<file path="src/rtl/fe_pkg.sv">
// Shared types for the RV32I multi-cycle control path: opcodes, FSM states,
// PC / writeback select encodings and the legal-opcode check.
package fe_pkg;

    typedef enum logic [6:0] {
        OP_R      = 7'b0110011,
        OP_I      = 7'b0010011,
        OP_I_LOAD = 7'b0000011,
        OP_I_JALR = 7'b1100111,
        OP_S      = 7'b0100011,
        OP_B      = 7'b1100011,
        OP_J      = 7'b1101111,
        OP_U_LUI  = 7'b0110111,
        OP_U_AUI  = 7'b0010111
    } RV32I_OPCODE_t;

    typedef enum logic [2:0] {
        FETCH_S1     = 3'd0,
        DECODE_S2    = 3'd1,
        EXECUTE_S3   = 3'd2,
        MEMORY_S4    = 3'd3,
        WRITEBACK_S5 = 3'd4,
        HALT_S       = 3'd5
    } RV32I_CONTROL_UNIT_FSM_t;

    typedef enum logic [1:0] {
        PC_SRC_PC4    = 2'd0,
        PC_SRC_TARGET = 2'd1,
        PC_SRC_ALU    = 2'd2
    } PC_SRC_t;

    typedef enum logic [1:0] {
        WB_SEL_ALU = 2'd0,
        WB_SEL_MEM = 2'd1,
        WB_SEL_PC4 = 2'd2
    } WB_SEL_t;

    // True for the opcodes the core implements; anything else halts the core.
    function automatic logic is_legal_opcode(input logic [6:0] op);
        case (op)
            OP_R, OP_I, OP_I_LOAD, OP_I_JALR, OP_S,
            OP_B, OP_J, OP_U_LUI, OP_U_AUI: return 1'b1;
            default:                        return 1'b0;
        endcase
    endfunction

endpackage

</file>
<file path="src/rtl/rv32i_mem_timeout.sv">
// Wait-cycle counter for a memory handshake. Counts cycles spent waiting
// while 'active' without 'ready' and flags 'expired' in the cycle that
// completes the MEM_TIMEOUT-th wait. MEM_TIMEOUT = 0 disables the flag.
module rv32i_mem_timeout #(
    parameter int MEM_TIMEOUT = 16
) (
    input  logic clk,
    input  logic rst,
    input  logic active,
    input  logic ready,
    output logic expired
);

    localparam int CNT_W = (MEM_TIMEOUT > 1) ? $clog2(MEM_TIMEOUT) : 1;
    localparam logic [CNT_W-1:0] LAST = (MEM_TIMEOUT > 0) ? CNT_W'(MEM_TIMEOUT - 1) : '0;
    localparam bit ENABLED = (MEM_TIMEOUT > 0);

    logic [CNT_W-1:0] count_reg;

    // Count unanswered wait cycles; clear whenever the wait ends or is abandoned.
    always_ff @(posedge clk) begin
        if (rst || !active || ready) begin
            count_reg <= '0;
        end else if (count_reg != LAST) begin
            count_reg <= count_reg + 1'b1;
        end
    end

    assign expired = ENABLED && active && (count_reg == LAST);

endmodule

</file>
<file path="src/rtl/rv32i_control_unit.sv">
// Multi-cycle RV32I control FSM: fetch, decode, execute, memory, writeback.
// Drives datapath strobes, memory handshakes and PC/writeback selects, and
// keeps sticky error flags plus a retired-instruction counter.
module rv32i_control_unit
    import fe_pkg::*;
#(
    parameter int INSTRET_WIDTH = 32,
    parameter int MEM_TIMEOUT   = 16
) (
    input  logic                    clk,
    input  logic                    rst,
    input  logic [6:0]              opcode,
    input  logic                    branch_taken,
    input  logic                    imem_ready,
    input  logic                    dmem_ready,
    output RV32I_CONTROL_UNIT_FSM_t control_unit_state,
    output logic                    imem_req,
    output logic                    ir_write,
    output logic                    target_write,
    output logic                    alu_out_write,
    output logic                    dmem_req,
    output logic                    dmem_we,
    output logic                    reg_write,
    output logic [1:0]              wb_sel,
    output logic                    pc_write,
    output logic [1:0]              pc_src,
    output logic                    illegal,
    output logic                    bus_error,
    output logic [INSTRET_WIDTH-1:0] instret
);

    RV32I_CONTROL_UNIT_FSM_t state_reg, state_next;
    logic                     illegal_reg, bus_error_reg;
    logic [INSTRET_WIDTH-1:0] instret_reg;
    logic                     set_illegal, set_bus_error, retire;
    logic                     mem_expired;

    rv32i_mem_timeout #(
        .MEM_TIMEOUT(MEM_TIMEOUT)
    ) u_mem_timeout (
        .clk    (clk),
        .rst    (rst),
        .active (state_reg == MEMORY_S4),
        .ready  (dmem_ready),
        .expired(mem_expired)
    );

    // State register, sticky flags and retire counter.
    always_ff @(posedge clk) begin
        if (rst) begin
            state_reg     <= FETCH_S1;
            illegal_reg   <= 1'b0;
            bus_error_reg <= 1'b0;
            instret_reg   <= '0;
        end else begin
            state_reg <= state_next;
            if (set_illegal)   illegal_reg   <= 1'b1;
            if (set_bus_error) bus_error_reg <= 1'b1;
            if (retire)        instret_reg   <= instret_reg + 1'b1;
        end
    end

    // Next-state and per-state strobes; every strobe is masked during reset.
    always_comb begin
        state_next    = state_reg;
        imem_req      = 1'b0;
        ir_write      = 1'b0;
        target_write  = 1'b0;
        alu_out_write = 1'b0;
        dmem_req      = 1'b0;
        dmem_we       = 1'b0;
        reg_write     = 1'b0;
        wb_sel        = WB_SEL_ALU;
        pc_write      = 1'b0;
        pc_src        = PC_SRC_PC4;
        set_illegal   = 1'b0;
        set_bus_error = 1'b0;

        case (state_reg)
            FETCH_S1: begin
                imem_req = 1'b1;
                if (imem_ready) begin
                    ir_write   = 1'b1;
                    state_next = DECODE_S2;
                end
            end
            DECODE_S2: begin
                target_write = 1'b1;
                if (is_legal_opcode(opcode)) begin
                    state_next = EXECUTE_S3;
                end else begin
                    set_illegal = 1'b1;
                    state_next  = HALT_S;
                end
            end
            EXECUTE_S3: begin
                alu_out_write = 1'b1;
                case (opcode)
                    OP_I_LOAD, OP_S: state_next = MEMORY_S4;
                    OP_B: begin
                        pc_write   = 1'b1;
                        pc_src     = branch_taken ? PC_SRC_TARGET : PC_SRC_PC4;
                        state_next = FETCH_S1;
                    end
                    default: state_next = WRITEBACK_S5;
                endcase
            end
            MEMORY_S4: begin
                dmem_req = 1'b1;
                dmem_we  = (opcode == OP_S);
                if (dmem_ready) begin
                    if (opcode == OP_S) begin
                        pc_write   = 1'b1;
                        state_next = FETCH_S1;
                    end else begin
                        state_next = WRITEBACK_S5;
                    end
                end else if (mem_expired) begin
                    set_bus_error = 1'b1;
                    state_next    = HALT_S;
                end
            end
            WRITEBACK_S5: begin
                reg_write  = 1'b1;
                pc_write   = 1'b1;
                state_next = FETCH_S1;
                case (opcode)
                    OP_I_LOAD: wb_sel = WB_SEL_MEM;
                    OP_J:      begin wb_sel = WB_SEL_PC4; pc_src = PC_SRC_TARGET; end
                    OP_I_JALR: begin wb_sel = WB_SEL_PC4; pc_src = PC_SRC_ALU;    end
                    default:   ;
                endcase
            end
            default: state_next = HALT_S;
        endcase

        if (rst) begin
            imem_req      = 1'b0;
            ir_write      = 1'b0;
            target_write  = 1'b0;
            alu_out_write = 1'b0;
            dmem_req      = 1'b0;
            dmem_we       = 1'b0;
            reg_write     = 1'b0;
            pc_write      = 1'b0;
        end
    end

    assign retire             = (state_next == FETCH_S1) && (state_reg != FETCH_S1);
    assign control_unit_state = state_reg;
    assign illegal            = illegal_reg;
    assign bus_error          = bus_error_reg;
    assign instret            = instret_reg;

endmodule

</file>
<file path="config.mk">
export PLATFORM = asap7
export DESIGN_NAME = rv32i_control_unit
export DESIGN_NICKNAME = d
export VERILOG_FILES = /design/src/rtl/fe_pkg.sv /design/src/rtl/rv32i_mem_timeout.sv /design/src/rtl/rv32i_control_unit.sv
export SDC_FILE = /design/constraint.sdc
export NUM_CORES = 1
export LEC_CHECK = 0
export ABC_AREA = 1
export BUFFER_PORTS_ARGS = -buffer_cell BUFx4_ASAP7_75t_R
export CAP_MARGIN = 20
export CORE_MARGIN = 3
export CORE_UTILIZATION = 45
export CORNER = WC
export DETAILED_ROUTE_END_ITERATION = 8
export GPL_ROUTABILITY_DRIVEN = 0
export PLACE_DENSITY = 0.68
export SKIP_LAST_GASP = 1
export SLEW_MARGIN = 20
export SYNTH_ARGS = -nofsm -noshare
export SYNTH_HDL_FRONTEND = slang
export SYNTH_SLANG_ARGS = --single-unit
</file>
<file path="constraint.sdc">
# times in ps, capacitances in fF
create_clock -name clk -period 550 [get_ports clk]
set_input_delay 55 -clock clk [delete_from_list [all_inputs] [get_ports clk]]
set_output_delay 55 -clock clk [all_outputs]
set_load 5 [all_outputs]
</file>
<file path="asap7_excerpts/config.mk">
# Some lines of asap7/config.mk
# The design's config.mk overrides what is set with ?=.
export DONT_USE_CELLS          = *x1p*_ASAP7* *xp*_ASAP7*
export DONT_USE_CELLS          += SDF* ICG*
export MIN_ROUTING_LAYER       ?= M2
export MIN_CLK_ROUTING_LAYER   ?= M4
export MAX_ROUTING_LAYER       ?= M7
</file>
<file path="asap7_excerpts/tech.lef">
# Some lines of asap7/lef/asap7_tech_1x_201209.lef
LAYER M1
  TYPE ROUTING ;
  DIRECTION VERTICAL ;
  PITCH 0.036 ;
  WIDTH 0.018 ;
END M1
LAYER M2
  TYPE ROUTING ;
  DIRECTION HORIZONTAL ;
  WIDTH 0.018 ;
  PITCH 0.045 0.036 ;
END M2
LAYER M3
  TYPE ROUTING ;
  DIRECTION VERTICAL ;
  PITCH 0.036 ;
  WIDTH 0.018 ;
END M3
LAYER M4
  TYPE ROUTING ;
  DIRECTION HORIZONTAL ;
  PITCH 0.048 ;
  WIDTH 0.024 ;
END M4
LAYER M5
  TYPE ROUTING ;
  DIRECTION VERTICAL ;
  PITCH 0.048 ;
  WIDTH 0.024 ;
END M5
LAYER M6
  TYPE ROUTING ;
  DIRECTION HORIZONTAL ;
  PITCH 0.064 ;
  WIDTH 0.032 ;
END M6
LAYER M7
  TYPE ROUTING ;
  DIRECTION VERTICAL ;
  PITCH 0.064 ;
  WIDTH 0.032 ;
  TYPE ROUTING ;
  DIRECTION VERTICAL ;
END M7
# Some lines of asap7/lef/asap7sc7p5t_28_R_1x_220121a.lef
SITE asap7sc7p5t
  CLASS CORE ;
  SIZE 0.054 BY 0.270 ;
END asap7sc7p5t
</file>
<file path="asap7_excerpts/setRC.tcl">
# Some lines of asap7/setRC.tcl
# Resistance in kohm and capacitance in fF, per um of wire. Final timing uses extracted values instead.
set_layer_rc -layer M2 -resistance 4.62311E-02 -capacitance 1.84542E-01
set_layer_rc -layer M3 -resistance 3.63251E-02 -capacitance 1.53955E-01
set_layer_rc -layer M4 -resistance 2.03083E-02 -capacitance 1.89434E-01
set_layer_rc -layer M5 -resistance 1.93005E-02 -capacitance 1.71593E-01
set_layer_rc -layer M6 -resistance 1.18619E-02 -capacitance 1.76146E-01
set_layer_rc -layer M7 -resistance 1.25311E-02 -capacitance 1.47030E-01
set_wire_rc -signal -resistance 3.23151E-02 -capacitance 1.73323E-01
set_wire_rc -clock -resistance 5.13971E-02 -capacitance 1.44549E-01
</file>
<file path="asap7_excerpts/cells.lib">
/* Parts of the Liberty data used for synthesis and timing (excerpt, values as in the source). It
   holds, for a selection of cell families, the type with the most total area after synthesis (run
   1). Some cells of the worst setup path after synthesis (run 1) are included. Some of that path's
   arcs have their delay table, with only the index points near the path's slews and loads. Further
   tables are examples, with their first few index points only. Units and nominal conditions, the
   same in each file, are given once. Other cells, attributes and tables are omitted. */
/* asap7/lib/NLDM/asap7sc7p5t_AO_RVT_SS_nldm_211120.lib.gz */
library (asap7sc7p5t_AO_RVT_SS_nldm_211120) {
  delay_model : table_lookup;
  capacitive_load_unit (1,ff);
  leakage_power_unit : "1pW";
  time_unit : "1ps";
  voltage_unit : "1V";
  input_threshold_pct_fall : 50;
  input_threshold_pct_rise : 50;
  nom_temperature : 100;
  nom_voltage : 0.63;
  output_threshold_pct_fall : 50;
  output_threshold_pct_rise : 50;
  slew_lower_threshold_pct_fall : 10;
  slew_lower_threshold_pct_rise : 10;
  slew_upper_threshold_pct_fall : 90;
  slew_upper_threshold_pct_rise : 90;
  operating_conditions (PVT_0P63V_100C) {
    process : 1;
    temperature : 100;
    voltage : 0.63;
  }
  lu_table_template (delay_template_7x7_x1) {
    variable_1 : input_net_transition;
    variable_2 : total_output_net_capacitance;
  }
  cell (AOI21x1_ASAP7_75t_R) {
    area : 0.11664;
    leakage_power () {
      value : 1808.77;
    }
    pin (Y) {
      direction : output;
      function : "(!A1 * !B) + (!A2 * !B)";
      timing () {
        related_pin : "A2";
        timing_sense : negative_unate;
        timing_type : combinational;
        cell_fall (delay_template_7x7_x1) {
          index_1 ("80, 160");
          index_2 ("1.44, 2.88");
          values ( \
            "29.4276, 37.9724", \
            "38.9554, 50.2978" \
          );
        }
      }
    }
    pin (A1) {
      direction : input;
      capacitance : 1.02945;
    }
    pin (A2) {
      direction : input;
      capacitance : 0.885352;
    }
    pin (B) {
      direction : input;
      capacitance : 1.06635;
    }
  }
}
/* asap7/lib/NLDM/asap7sc7p5t_INVBUF_RVT_SS_nldm_220122.lib.gz */
library (asap7sc7p5t_INVBUF_RVT_SS_nldm_211120) {
  lu_table_template (delay_template_7x7_x1) {
    variable_1 : input_net_transition;
    variable_2 : total_output_net_capacitance;
  }
  cell (INVx3_ASAP7_75t_R) {
    area : 0.0729;
    pin (Y) {
      direction : output;
      function : "!A";
      timing () {
        related_pin : "A";
        timing_sense : negative_unate;
        timing_type : combinational;
        cell_rise (delay_template_7x7_x1) {
          index_1 ("40, 80, 160");
          index_2 ("5.76, 11.52, 23.04");
          values ( \
            "30.0672, 42.6919, 67.225", \
            "40.5314, 56.9898, 82.3563", \
            "54.226, 77.2966, 110.864" \
          );
        }
      }
    }
    pin (A) {
      direction : input;
      capacitance : 1.64217;
    }
  }
}
/* asap7/lib/NLDM/asap7sc7p5t_SEQ_RVT_SS_nldm_220123.lib */
library (asap7sc7p5t_SEQ_RVT_SS_nldm_220123) {
  lu_table_template (delay_template_7x7) {
    variable_1 : input_net_transition;
    variable_2 : total_output_net_capacitance;
  }
  power_lut_template (passive_power_template_7x1) {
    variable_1 : input_transition_time;
  }
  cell (DFFHQNx1_ASAP7_75t_R) {
    area : 0.2916;
    leakage_power () {
      value : 3148.24;
    }
    pin (QN) {
      direction : output;
      function : "IQN";
      timing () {
        related_pin : "CLK";
        timing_sense : non_unate;
        timing_type : rising_edge;
        cell_fall (delay_template_7x7) {
          index_1 ("5, 10, 20");
          index_2 ("1.44, 2.88, 5.76");
          values ( \
            "77.2515, 90.3294, 109.369", \
            "79.0601, 92.1511, 111.196", \
            "82.6789, 95.7604, 114.813" \
          );
        }
      }
    }
    pin (CLK) {
      direction : input;
      capacitance : 0.446638;
      internal_power () {
        when : "(!D * !QN)";
        fall_power (passive_power_template_7x1) {
          index_1 ("5, 10, 20");
          values ( \
            "0.451302, 0.449199, 0.445102" \
          );
        }
      }
    }
    pin (D) {
      direction : input;
      capacitance : 0.524726;
    }
    ff (IQN,IQNN) {
      clocked_on : "CLK";
      next_state : "!D";
    }
  }
}
/* asap7/lib/NLDM/asap7sc7p5t_SIMPLE_RVT_SS_nldm_211120.lib.gz */
library (asap7sc7p5t_SIMPLE_RVT_SS_nldm_211120) {
  lu_table_template (delay_template_7x7_x1) {
    variable_1 : input_net_transition;
    variable_2 : total_output_net_capacitance;
  }
  power_lut_template (power_template_7x7_x1) {
    variable_1 : input_transition_time;
    variable_2 : total_output_net_capacitance;
  }
  cell (AND2x2_ASAP7_75t_R) {
    area : 0.08748;
    leakage_power () {
      value : 2258.46;
    }
    pin (Y) {
      direction : output;
      function : "(A * B)";
    }
    pin (A) {
      direction : input;
      capacitance : 0.447496;
    }
    pin (B) {
      direction : input;
      capacitance : 0.490388;
    }
  }
  cell (AND3x4_ASAP7_75t_R) {
    area : 0.20412;
    pin (Y) {
      direction : output;
      function : "(A * B * C)";
      timing () {
        related_pin : "A";
        timing_sense : positive_unate;
        timing_type : combinational;
        cell_rise (delay_template_7x7_x1) {
          index_1 ("20, 40, 80");
          index_2 ("2.88, 5.76, 11.52");
          values ( \
            "40.7052, 47.2718, 58.257", \
            "46.9814, 53.5796, 64.6785", \
            "57.0267, 63.645, 74.8186" \
          );
        }
      }
    }
    pin (A) {
      direction : input;
      capacitance : 0.929651;
    }
    pin (B) {
      direction : input;
      capacitance : 0.88764;
    }
    pin (C) {
      direction : input;
      capacitance : 0.919501;
    }
  }
  cell (NAND2x1_ASAP7_75t_R) {
    area : 0.08748;
    leakage_power () {
      value : 1019.9;
    }
    pin (Y) {
      direction : output;
      function : "(!A) + (!B)";
    }
    pin (A) {
      direction : input;
      capacitance : 0.924899;
    }
    pin (B) {
      direction : input;
      capacitance : 0.924444;
    }
  }
  cell (NOR2x1_ASAP7_75t_R) {
    area : 0.08748;
    leakage_power () {
      value : 1352.53;
    }
    pin (Y) {
      direction : output;
      function : "(!A * !B)";
      timing () {
        related_pin : "B";
        timing_sense : negative_unate;
        timing_type : combinational;
        cell_rise (delay_template_7x7_x1) {
          index_1 ("20, 40");
          index_2 ("5.76, 11.52");
          values ( \
            "48.9933, 85.4895", \
            "55.316, 91.9271" \
          );
        }
      }
      internal_power () {
        related_pin : "B";
        rise_power (power_template_7x7_x1) {
          index_1 ("5, 10, 20");
          index_2 ("0.72, 1.44");
          values ( \
            "0.179063, 0.181669", \
            "0.174262, 0.177388", \
            "0.170389, 0.172932" \
          );
        }
      }
    }
    pin (A) {
      direction : input;
      capacitance : 0.940205;
    }
    pin (B) {
      direction : input;
      capacitance : 0.955654;
    }
  }
}
</file>
* Word-level counts from Yosys, hierarchy flattened
Cells that the tools add are included.
** Word-level totals
- Register bits after elaboration :: 41
- Latch bits :: 0
- Bits in writable memories :: 0
- Bits in read-only memories :: 0
- Logic and storage cells :: 73
- Memories kept :: 0
** Operators by class
- Add/subtract/negate cells :: 2
- Multiply operators :: 0
- Div/mod/pow operators :: 0
- Order comparisons :: 0
- Eq/ne operators :: 15
- Shift operators :: 0
- Mux-type cells :: 40
- Bitwise gates (word level) :: 0
- Reduce and logical (&&, ||, !) cells :: 11
** Operators with widths (count)
- adder 32 x 1 -> 32 bit (second input constant) :: 1
- two-way mux 1 bit :: 28
- == test 7 x 6 -> 1 bit (second input constant) :: 3
- == test 7 bit (second input constant) :: 3
- two-way mux 3 bit :: 5
- one-hot mux 3 bit (5 select lines) :: 1
- == test 7 x 5 -> 1 bit (second input constant) :: 2
- one-hot mux 2 bit (2 select lines) :: 3
- OR reduction 9 bit :: 1
- == test 7 x 2 -> 1 bit (second input constant) :: 1
- == test 3 x 2 -> 1 bit (second input constant) :: 2
- logical NOT 3 bit :: 2
- one-hot mux 3 bit (2 select lines) :: 1
- adder 4 x 1 -> 4 bit (second input constant) :: 1
- == test 4 bit (second input constant) :: 1
- inequality test 4 bit (second input constant) :: 1
- OR reduction 2 bit :: 2
- == test 3 x 1 -> 1 bit (second input constant) :: 1
- == test 3 bit (second input constant) :: 1
- one-hot mux 1 bit (3 select lines) :: 1
- nonzero test 3 bit :: 1
- logical AND 1 bit :: 2
- logical OR 1 bit :: 2
- two-way mux 2 bit :: 1
- logical NOT 1 bit :: 1

* Depth between registers and ports, before layout
Gate-level depths: netlist (run 1).
- Word-level depth :: 8
- Gate-level depth with buffers :: 9
- Depth with buffers taken out :: 9

* Cells and area by module
Synthesis (run 1) repeated with hierarchy kept, for this count alone.
** Unflattened totals
- Cells, all modules :: 391
- Area, all modules :: 44.673 µm²
** By module, submodules not included
- rv32i_control_unit :: instances 1, cells an instance 368, area each 41.480 µm², sequential area each 10.789 µm²
- rv32i_mem_timeout :: instances 1, cells an instance 23, area each 3.193 µm², sequential area each 1.166 µm²

* Worst setup path before layout (run 1)
Ideal clock, no wire load.
- Kind :: flip-flop to flip-flop
- Start :: register state_reg[0] (netlist: control_unit_state[0])
- End :: register instret_reg[25] (netlist: instret[25])
- Arrival :: 385.3 ps
- Data required time :: 520.0 ps
- Path slack :: 134.6 ps
- Cell stages (with the launch flop) :: 8
- Path buffers :: 0
- Cell sequence :: DFFHQNx1 > INVx3 > AND3x4 > AND4x1 > NOR2x1 > NOR2x1 > AOI21x1 > NOR2x2
** On the way
- Longest elaborated chain between the ends :: 7
- Elaborated cells between the ends (all ways) :: 13
- Those cells by class :: 4 x eq/ne; 4 x mux; 5 x reduce/logical
** RTL lines
- start, declared :: RTL line rv32i_control_unit.sv:32 : RV32I_CONTROL_UNIT_FSM_t state_reg, state_next;
- start signal, assigned :: RTL line rv32i_control_unit.sv:56 : state_reg <= state_next;
- == test 3 x 2 -> 1 bit :: RTL line rv32i_control_unit.sv:43, rv32i_control_unit.sv:79
- logical AND 1 bit :: RTL line rv32i_mem_timeout.sv:29 : assign expired = ENABLED && active && (count_reg == LAST);
- two-way mux 3 bit :: RTL line rv32i_control_unit.sv:118 : end else if (mem_expired) begin
- two-way mux 3 bit :: RTL line rv32i_control_unit.sv:111 : if (dmem_ready) begin
- one-hot mux 3 bit (5 select lines) :: RTL line rv32i_control_unit.sv:79 : case (state_reg)
- logical NOT 3 bit :: RTL line rv32i_control_unit.sv:149 : assign retire = (state_next == FETCH_S1) && (state_reg != FETCH_S1);
- logical AND 1 bit (*) :: RTL line rv32i_control_unit.sv:149
- end signal, assigned :: RTL line rv32i_control_unit.sv:59 : if (retire) instret_reg <= instret_reg + 1'b1;
- end, declared :: RTL line rv32i_control_unit.sv:34 : logic [INSTRET_WIDTH-1:0] instret_reg;
Mark *: on every way between the ends. The rest lies on a longest branch, timed or not.
A chain may end at the register's enable or synchronous reset.

* Worst setup path in the final report (run 1)
- Start :: register state_reg[1] (netlist: control_unit_state[1])
- End :: output pc_write
** On the way
- Longest elaborated chain between the ends :: 3
- Elaborated cells between the ends (all ways) :: 5
- Those cells by class :: 3 x eq/ne; 2 x mux
** RTL lines
- == test 3 bit or == test 3 x 2 -> 1 bit (tied branches) :: RTL line rv32i_control_unit.sv:79
- one-hot mux 1 bit (3 select lines) (*) :: RTL line rv32i_control_unit.sv:79
- two-way mux 1 bit (*) :: RTL line rv32i_control_unit.sv:137 : if (rst) begin
- end, declared :: RTL line rv32i_control_unit.sv:25 : output logic pc_write,
Marks and branches as above.

* Use of the excerpt's cells after synthesis (run 1)
** Instances and area
- DFFHQNx1 :: count 41, area 11.956 µm²
- NOR2x1 :: count 52, area 4.549 µm²
- NAND2x1 :: count 41, area 3.587 µm²
- AND2x2 :: count 32, area 2.799 µm²
- AOI21x1 :: count 21, area 2.449 µm²
- AND3x4 :: count 3, area 0.612 µm²
- INVx3 :: count 1, area 0.073 µm²
- other types (24) :: count 170, area 16.796 µm²
- all cells :: count 361, area 42.821 µm²

* Worst setup path after synthesis (run 1), arc by arc
Ideal clock, no wire load.
** Start of the path
- Kind :: flip-flop to flip-flop
- Launch clock arrival :: 0.0 ps
** Arc by arc
- DFFHQNx1 :: pins CLK to QN, edges rise to fall, input transition 0.0 ps, fanout 5, load capacitance 4.42 fF, arc delay 98.7 ps, arrival at the output 98.7 ps
- INVx3 :: pins A to Y, edges fall to rise, input transition 69.3 ps, fanout 3, load capacitance 6.48 fF, arc delay 39.6 ps, arrival at the output 138.4 ps
- AND3x4 :: pins A to Y, edges rise to rise, input transition 48.3 ps, fanout 4, load capacitance 3.05 fF, arc delay 49.4 ps, arrival at the output 187.8 ps
- AND4x1 :: pins B to Y, edges rise to rise, input transition 23.9 ps, fanout 2, load capacitance 1.98 fF, arc delay 56.2 ps, arrival at the output 244.0 ps
- NOR2x1 :: pins B to Y, edges rise to fall, input transition 40.3 ps, fanout 4, load capacitance 3.10 fF, arc delay 35.1 ps, arrival at the output 279.1 ps
- NOR2x1 :: pins B to Y, edges fall to rise, input transition 39.8 ps, fanout 2, load capacitance 5.89 fF, arc delay 56.1 ps, arrival at the output 335.2 ps
- AOI21x1 :: pins A2 to Y, edges rise to fall, input transition 90.5 ps, fanout 1, load capacitance 1.92 fF, arc delay 33.7 ps, arrival at the output 368.8 ps
- NOR2x2 :: pins B to Y, edges fall to rise, input transition 38.6 ps, fanout 1, load capacitance 0.52 fF, arc delay 16.5 ps, arrival at the output 385.3 ps
** End of the path
- Arrival :: 385.3 ps
- Data required time :: 520.0 ps
- Path slack :: 134.6 ps

==> flow_summary_export.csv, run 1 <==
group,metric,value,unit
cts,path_clk_slew,64,ps
sta,min_period,517,ps
cts,tritoncts,"built",
cts,insertion_delay,83,ps
sta,clock_skew,10.7,ps
grt,gr-total-overflow,0,
cts,cts_resized,0,
worst_setup_path,arrival,462,ps
sta,tightestPinTransition,117,ps
synthesis,synth_seq_cells,41,
min_path,hold_class,"in2reg",
cts,post-cts-setup-buffers,0,
worst_setup_path,critPathKind,"reg2out",
die,core_region_area,91.9,µm²
worst_setup_path,required,495,ps
placement,dp_hpwl,750,µm
finish,nets,433,
finish,area_delta_synth_final,18.7,%
finish,drive_gt1_frac,0.352,
cts,clock_sinks,41,
die,die_y,15.8,µm
sta,finalSetupTns,0,ps
finish,fill_cells,513,
sta,rsz0062_at_grt,"no",
synthesis,ys_types,31,
die,num_io_pins,61,
cts,clk_path_buf_depth,2,
sta,fmax,1940,MHz
synthesis,netlist_area,42.8,µm²
power_and_ir_drop,power.density,2800,nW/µm²
grt,grtUsageTotal,0.0444,
sta,setup-violations-final,0,
sta,fin_crit_sh,0.939,
sta,slew_headroom,0.636,
route,vias_per_cell,5.94,
finish,final_common_cell,"BUFx4",
die,placementRows,35,
worst_setup_path,critPathMaxFanout,7,
run_status,status,"finished clean",
synthesis,synth_comb_area_leader,"simple AND/OR/NAND/NOR gates",
finish,antenna_cells,0,
die,initial_utilization,0.466,
cts,cts_hold_buf,0,
route,detail_route.wl_per_cell,1.82,µm
finish,largest_reg_flops,32,
power_and_ir_drop,vdd_ir_drop_max,0.00166,V
power_and_ir_drop,p_leak,725,nW
route,ant_nets,0,
synthesis,synth_compound_area_frac,0.175,
flow_run,max_cap_viol_count,0,
cts,cts-root-buf,"BUFx2",
die,die_w,15.8,µm
synthesis,synthXorXnorAreaFrac,0.0112,
finish,layout_common_cells,"BUFx4 (60), NOR2x1 (52), INVx1 (48)",
synthesis,synth_nets,373,
grt,grt_pass1_vias,2958,
sta,drv_slew,0,
power_and_ir_drop,p_total,142,µW
worst_setup_path,crit_path_end_kind,"output pin",
synthesis,avgSynthCellArea,0.119,µm²
route,drc_errors,0,
synthesis,synthSimpleGateAreaFrac,0.441,
synthesis,syn_inst,361,
synthesis,yosysWarnings,1,
worst_setup_path,startpoint_type,"flop",
synthesis,synth_seq_area_share,0.279,
synthesis,yosys.area_share.adder,0,
sta,hold_viol,0,
placement,placement.io_buffers,60,
grt,grt_max_degree,21,
route,routed_wl,896,µm
die,die_area,248,µm²
cts,h-tree-depth,2,
grt,grt_pass1_wl,1440,µm
cts,numCtsBuffers,5,
route,first_iter_violations,19,
route,dr.pass1.iters,3,
route,vias,2915,
sta,hold_ws,22.0,ps
[cells by family (layout without fill, tap and decap cells)]
logic type,count (synthesis),after routing
DFF,41,41
buffers and inverters,67,127
AOI/OAI and AO/OA,68,68
and+or+nand+nor,182,182
xor gates and xnor gates,3,3
[through the flow]
stage	setup slack, ps	instance area [µm²]	utilization	std cells
floorplan	135	42.8	-	361
global placement	92.2	49.9	0.543	484
detailed placement	84.7	49.9	0.543	484
CTS	29.2	50.8	0.553	491
global route	9.62	50.8	0.553	491
finish	33.4	50.8	0.553	491
[path summary, 6_finish.rpt]
kind | start | endpoint | slack [ps] | cells after the start
max | control_unit_state[1] | pc_write | 33 | 6
min | rst | instret[17] | 22 | 2
max reg2reg | control_unit_state[1] | instret[22] | 73 | 8
min reg2reg | illegal | illegal | 81 | 1
[layout make-up]
class	count	area (µm²)	share of cell area
multi-input cells	253	26.9	0.529
flip-flops and latches	41	12.0	0.235
repair buffers	64	6.44	0.127
inverters	56	2.61	0.0513
well taps	70	2.04	0.0401
clock buffers	7	0.919	0.0181
[worst max-delay path, stage by stage (launching register included)]
cell,delay [ps]
DFFHQNx1,122
NAND2x1,38
NOR2x1,52
AO31x2,61
NOR2x1,24
NOR2x1,28
BUFx4,54
[routing by layer]
layer / vias up / GRT usage / share of wire / wire length (µm)
M1: 1250 / - / - / -
M2: 1506 / 0.0858 / 0.36 / 327
M3: 128 / 0.0840 / 0.45 / 402
M4: 31 / 0.0385 / 0.16 / 139
M5: 0 / 0.00917 / 0.030 / 27
M6: 0 / 0 / 0 / 0
M7: - / 0 / 0 / 0
[synthesized netlist by cell type]
library cell | number | share of area
BUFx6f | 3 | 0.010
OR3x1 | 4 | 0.0082
BUFx2 | 6 | 0.010
INVx4 | 1 | 0.0020
AO21x1 | 16 | 0.033
NAND3x1 | 5 | 0.019
OR4x1 | 1 | 0.0024
DFFHQNx1 | 41 | 0.28
NAND2x2 | 4 | 0.014
INVx3 | 1 | 0.0017
AND3x4 | 3 | 0.014
NOR3x1 | 8 | 0.030
OA21x2 | 8 | 0.019
INVx1 | 49 | 0.050
NAND2x1 | 41 | 0.084
OAI22x1 | 1 | 0.0034
AND2x2 | 32 | 0.065
NAND3x2 | 3 | 0.020
XOR2x2 | 3 | 0.011
BUFx12f | 2 | 0.012
INVx2 | 5 | 0.0068
NOR2x2 | 11 | 0.037
AND3x1 | 12 | 0.025
AO31x2 | 1 | 0.0054
AND2x4 | 2 | 0.0068
NOR2x1 | 52 | 0.11
OAI21x1 | 18 | 0.049
AOI21x1 | 21 | 0.057
AND4x1 | 4 | 0.0095
OA211x2 | 2 | 0.0054
AO32x1 | 1 | 0.0027
[power breakdown]
| part | internal (mW) | total [mW] | switching [mW] |
|---|---|---|---|
| Combinational | 0.00877 | 0.0231 | 0.0138 |
| Clock | 0.0241 | 0.0474 | 0.0233 |
| Sequential | 0.0703 | 0.0717 | 0.00128 |
Note: power is estimated with default switching activity, not from simulation.
==> inputs of run 2 (changes only) <==
--- a/config.mk
+++ b/config.mk
@@ -13,9 +13,11 @@
 export CORNER = WC
 export DETAILED_ROUTE_END_ITERATION = 8
 export GPL_ROUTABILITY_DRIVEN = 0
-export PLACE_DENSITY = 0.68
+export PLACE_DENSITY = 0.71
 export SKIP_LAST_GASP = 1
 export SLEW_MARGIN = 20
 export SYNTH_ARGS = -nofsm -noshare
 export SYNTH_HDL_FRONTEND = slang
+export SYNTH_HIERARCHICAL = 1
+export SYNTH_MINIMUM_KEEP_SIZE = 0
 export SYNTH_SLANG_ARGS = --single-unit
==> flow_summary_export.csv, run 2 <==
group,metric,value,unit
run_status,status,"finished clean",
grt,grt_max_degree,22,
worst_setup_path,crit_path_end_kind,"flop",
placement,dp_hpwl,825,µm
cts,insertion_delay,83,ps
cts,post-cts-setup-buffers,0,
finish,final_area,52.8,µm²
cts,clock_sinks,41,
synthesis,synth_nets,403,
synthesis,syn_inst,391,
synthesis,ys_top_cells_by_area,"DFFHQNx1 (27%), NOR2x1 (10%), AOI21x1 (9.4%)",
worst_setup_path,critPathBufInv,2,
synthesis,synth_seq_cells,41,
cts,path_clk_slew,64,ps
cts,cts_resized,0,
synthesis,yosysWarnings,33,
sta,fin_crit_sh,0.919,
cts,h-tree-depth,2,
worst_setup_path,required,611,ps
finish,largest_reg_flops,32,
finish,layout_common_cells,"BUFx4 (60), INVx1 (54), NOR2x1 (51)",
worst_setup_path,startpoint_type,"flop",
grt,grt_pass1_wl,1550,µm
sta,setup-violations-final,0,
flow_run,max_cap_viol_count,0,
worst_setup_path,r2r_setup_slack,44,ps
placement,place_area,52.2,µm²
grt,grt_pass1_vias,3136,
finish,drive_gt1_frac,0.347,
worst_setup_path,crit_path_max_incr_delay,120,ps
route,detail_route.wl_per_cell,1.86,µm
placement,place_ws,58.3,ps
cts,tritoncts,"built",
sta,hold_ws,36.4,ps
sta,fmax,1980,MHz
die,initial_utilization,0.463,
synthesis,avgSynthCellArea,0.114,µm²
route,drc_errors,0,
worst_setup_path,worstPathCellList,"INVx3 -> AND3x1 -> AOI21x1 -> NAND2x2 -> BUFx2 -> AND2x2 -> OA21x2",
power_and_ir_drop,vdd_ir_drop_max,0.00104,V
synthesis,ys.flop_type,"DFFHQNx1",
cts,cts-root-buf,"BUFx2",
sta,hold_viol,0,
sta,drv_slew,0,
die,die_y,16.0,µm
sta,rsz0062_at_grt,"no",
cts,cts_hold_buf,0,
synthesis,yosysTopAreaCellShare,0.268,
sta,slew_headroom,0.382,
worst_setup_path,critPathKind,"reg2reg",
placement,placedCellCount,517,
grt,grtUsageTotal,0.0456,
finish,final_cells,525,
die,die_w,16.0,µm
die,core_region_area,96.6,µm²
worst_setup_path,cp_top_family,"simple AND/OR/NAND/NOR gates",
die,die_area,255,µm²
power_and_ir_drop,power.density,2430,nW/µm²
placement,placement.io_buffers,60,
die,placementRows,36,
power_and_ir_drop,p_total,128,µW
finish,antenna_cells,0,
finish,nets,464,
route,ant_nets,0,
worst_setup_path,crit_slowest_cell,"DFFHQNx1",
route,vias,3191,
finish,area_delta_synth_final,18.1,%
sta,finalSetupTns,0,ps
power_and_ir_drop,p_leak,779,nW
synthesis,synth_most_common_cell,"INVx1",
worst_setup_path,arrival,567,ps
sta,clock_skew,9.48,ps
die,num_io_pins,61,
sta,min_period,506,ps
cts,clk_path_buf_depth,2,
finish,final_core_util,0.546,
synthesis,synth_commonest_cells,"INVx1 (54), NOR2x1 (51), NAND2x1 (45)",
route,routed_wl,975,µm
synthesis,synthArstFlopShare,0,
worst_setup_path,critPathMaxFanout,11,
route,dr.pass1.iters,2,
synthesis,synth_seq_area_share,0.268,
cts,numCtsBuffers,5,
sta,tightestPinTransition,198,ps
synthesis,ys_types,32,
route,first_iter_violations,42,
grt,gr-total-overflow,0,
finish,final_common_cell,"BUFx4",
min_path,hold_class,"in2reg",
synthesis,netlist_area,44.7,µm²
synthesis,yosys.area.top_type,"DFFHQNx1",
sta,final.setup.worst_slack,44.3,ps
route,vias_per_cell,6.08,
[run 2: cell types whose count changed after synthesis, moves of 5 or more]
cell and delta:
XOR2x2 +8, AND3x1 +8, NOR2x2 -7, INVx1 +5
AO21x1 -7, AOI21x1 +15, AND2x2 +9
[run 2: layout make-up]
class / instances / area [µm²]
Fill cell: 566 / 43.8
Inverter: 61 / 2.83
Timing Repair Buffer: 65 / 6.50
Sequential cell: 41 / 12.0
Multi-Input combinational cell: 278 / 28.8
Tap cell: 72 / 2.10
Clock inverter: 2 / 0.175
Clock buffer: 6 / 0.437
[run 2: per-layer routing]
layer	GRT usage	wire [µm]	vias to the layer above
M5	0.0110	37	0
M6	0	0	0
M2	0.0944	383	1660
M3	0.0953	474	131
M4	0.0192	80	45
M1	-	-	1355
M7	0	0	-
[run 2: final timing paths]
kind                                            start                         end  depth (start not counted)
worst max-delay path            control_unit_state[1]                 instret[15]                          7
worst min-delay path                       dmem_ready  u_mem_timeout/count_reg[0]                          4
worst max register to register  control_unit_state[1]                 instret[15]                          7
worst min register to register                illegal                     illegal                          1
[run 2: power by group]
group	total, mW	internal [mW]	switching, mW
clock	0.0347	0.0104	0.0243
sequential	0.0717	0.0703	0.00133
combinational	0.0220	0.00790	0.0134
total	0.128	0.0886	0.0391
[run 2: cell families after synthesis]
family | count (synthesis) | synth area share
simple gates | 191 | 0.412
compound gates | 75 | 0.189
buf+inv | 72 | 0.0881
flops | 41 | 0.268
xor+xnor | 12 | 0.0431
[run 2: worst reg2reg max path, delay by kind of cell (launching register included)]
kind                   cells  stage delay, ps
AOI/OAI and AO/OA          2              80
DFF                        1             120
buffers and inverters      2             105
and+or+nand+nor            3             179
==> inputs of run 3 (changes only) <==
--- a/config.mk
+++ b/config.mk
@@ -14,6 +14,7 @@
 export DETAILED_ROUTE_END_ITERATION = 8
 export GPL_ROUTABILITY_DRIVEN = 0
 export PLACE_DENSITY = 0.71
+export RECOVER_POWER = 100
 export SKIP_LAST_GASP = 1
 export SLEW_MARGIN = 20
 export SYNTH_ARGS = -nofsm -noshare
==> flow_summary_export.csv, run 3 (synthesis results as in run 2) <==
group,metric,value,unit
run_status,status,"finished clean",
power_and_ir_drop,p_clk_frac,0.271,
sta,fin_crit_sh,0.934,
min_path,hold_class,"in2reg",
cts,clock_sinks,41,
worst_setup_path,r2r_setup_slack,36,ps
sta,drv_slew,0,
route,routed_wl,979,µm
worst_setup_path,crit_path_max_incr_delay,118,ps
die,die_area,255,µm²
worst_setup_path,critPathKind,"reg2reg",
power_and_ir_drop,p_leak,776,nW
grt,grt_pass1_vias,3136,
cts,path_clk_slew,64,ps
finish,nets,464,
worst_setup_path,arrival,583,ps
worst_setup_path,r2r_start,"control_unit_state[2]",
cts,insertion_delay,83,ps
grt,gr-total-overflow,0,
finish,final_cells,525,
route,vias,3206,
worst_setup_path,required,619,ps
grt,grtUsageTotal,0.0456,
die,die_w,16.0,µm
die,core_region_area,96.6,µm²
power_and_ir_drop,power.density,2440,nW/µm²
min_path,hold-path-cell-count,4,
route,detail_route.wl_per_cell,1.86,µm
finish,antenna_cells,0,
route,first_iter_violations,51,
power_and_ir_drop,vdd_ir_drop_max,0.00104,V
min_path,min_from,"dmem_ready",
route,dr.pass1.iters,2,
finish,layout_common_cells,"BUFx4 (60), INVx1 (57), NOR2x1 (52)",
worst_setup_path,worstPathCellList,"INVx1 -> AND3x2 -> AOI21x1 -> NAND2x2 -> INVx2 -> NAND2x1 -> AND3x1",
sta,clock_skew,9.51,ps
grt,grt_pass1_wl,1550,µm
worst_setup_path,crit_path_end_kind,"flop",
sta,setup-violations-final,0,
worst_setup_path,critPathBufInv,2,
power_and_ir_drop,power_switching,39.0,µW
power_and_ir_drop,seq_power_share,0.558,
die,initial_utilization,0.463,
route,ant_nets,0,
die,placementRows,36,
worst_setup_path,crit_slowest_cell,"DFFHQNx1",
grt,grt_max_degree,22,
worst_setup_path,startpoint_type,"flop",
min_path,whs_endpoint,"u_mem_timeout/count_reg[2]",
flow_run,max_cap_viol_count,0,
cts,h-tree-depth,2,
route,vias_per_cell,6.11,
finish,area_delta_synth_final,17.7,%
sta,hold_viol,0,
cts,clk_path_buf_depth,2,
power_and_ir_drop,swShare,0.304,
worst_setup_path,rr_endpoint,"instret[0]",
placement,dp_hpwl,825,µm
power_and_ir_drop,p_int,88.5,µW
route,drc_errors,0,
worst_setup_path,critPathMaxFanout,14,
die,die_y,16.0,µm
worst_setup_path,worstRegToRegCells,7,
sta,rsz0062_at_grt,"no",
placement,placement.io_buffers,60,
die,num_io_pins,61,
sta,finalSetupTns,0,ps
cts,post-cts-setup-buffers,0,
cts,cts_resized,0,
sta,tightestPinTransition,200,ps
cts,cts-root-buf,"BUFx2",
sta,slew_headroom,0.375,
placement,placedCellCount,517,
sta,fmax,1950,MHz
finish,drive_gt1_frac,0.336,
cts,numCtsBuffers,5,
sta,min_period,514,ps
cts,cts_hold_buf,0,
finish,largest_reg_flops,32,
cts,tritoncts,"built",
power_and_ir_drop,p_comb_frac,0.171,
finish,final_common_cell,"BUFx4",
worst_setup_path,cp_top_family,"simple AND/OR/NAND/NOR gates",
==> run 3: worst min-delay path: stages <==
cell and delay (ps):
BUFx4 35, NOR3x1 27, NAND2x1 21, NOR2x2 14
==> run 3: area by class of cell <==
type	instances	area (µm²)
multi-input cells	278	28.7
flip-flops and latches	41	12.0
inverters	61	2.76
fillers	568	44.0
well taps	72	2.10
repair buffers	65	6.50
clock inverters	2	0.175
clock buffers	6	0.437
==> run 3: power groups by stage <==
stage          Sequential (mW)  Clock (mW)  Combinational (mW)
5_1_grt                 0.0718      0.0372              0.0230
6_report                0.0716      0.0347              0.0220
3_3_place_gp            0.0746           0              0.0222
2_1_floorplan           0.0746           0              0.0166
3_5_place_dp            0.0747           0              0.0223
4_1_cts                 0.0717      0.0352              0.0223
==> run 3: how the worst max path moves through the flow <==
stage	from	to	slack, ps	cells after the start
2_1_floorplan	control_unit_state[2]	instret[10]	107	7
3_3_place_gp	control_unit_state[2]	instret[7]	68	7
3_5_place_dp	control_unit_state[1]	instret[7]	58	7
4_1_cts	control_unit_state[1]	instret[15]	45	7
5_1_grt	control_unit_state[2]	instret[0]	20	7
6_report	control_unit_state[2]	instret[0]	36	7
==> run 3: layer usage <==
metal  wire (µm)  track usage  up-vias
M3           477       0.0953      122
M5            36       0.0110        0
M2           387       0.0944     1684
M7             0            0        -
M6             0            0        0
M4            77       0.0192       45
M1             -            -     1355
==> run 3: per-stage QoR <==
| stage | area, µm² | hold slack [ps] | util | setup slack [ps] | total power [mW] |
|---|---|---|---|---|---|
| final | 52.6 | 37.4 | 0.545 | 36.1 | 0.128 |
| after global routing | 52.6 | 37.1 | 0.545 | 19.5 | 0.132 |
| after CTS | 52.8 | 35.0 | 0.546 | 45.4 | 0.129 |
| after detailed placement | 52.2 | 80.0 | 0.540 | 58.3 | 0.0970 |
| after global placement | 52.2 | 79.9 | 0.540 | 68.5 | 0.0969 |
| after floorplan | 44.7 | 76.9 | - | 107 | 0.0911 |
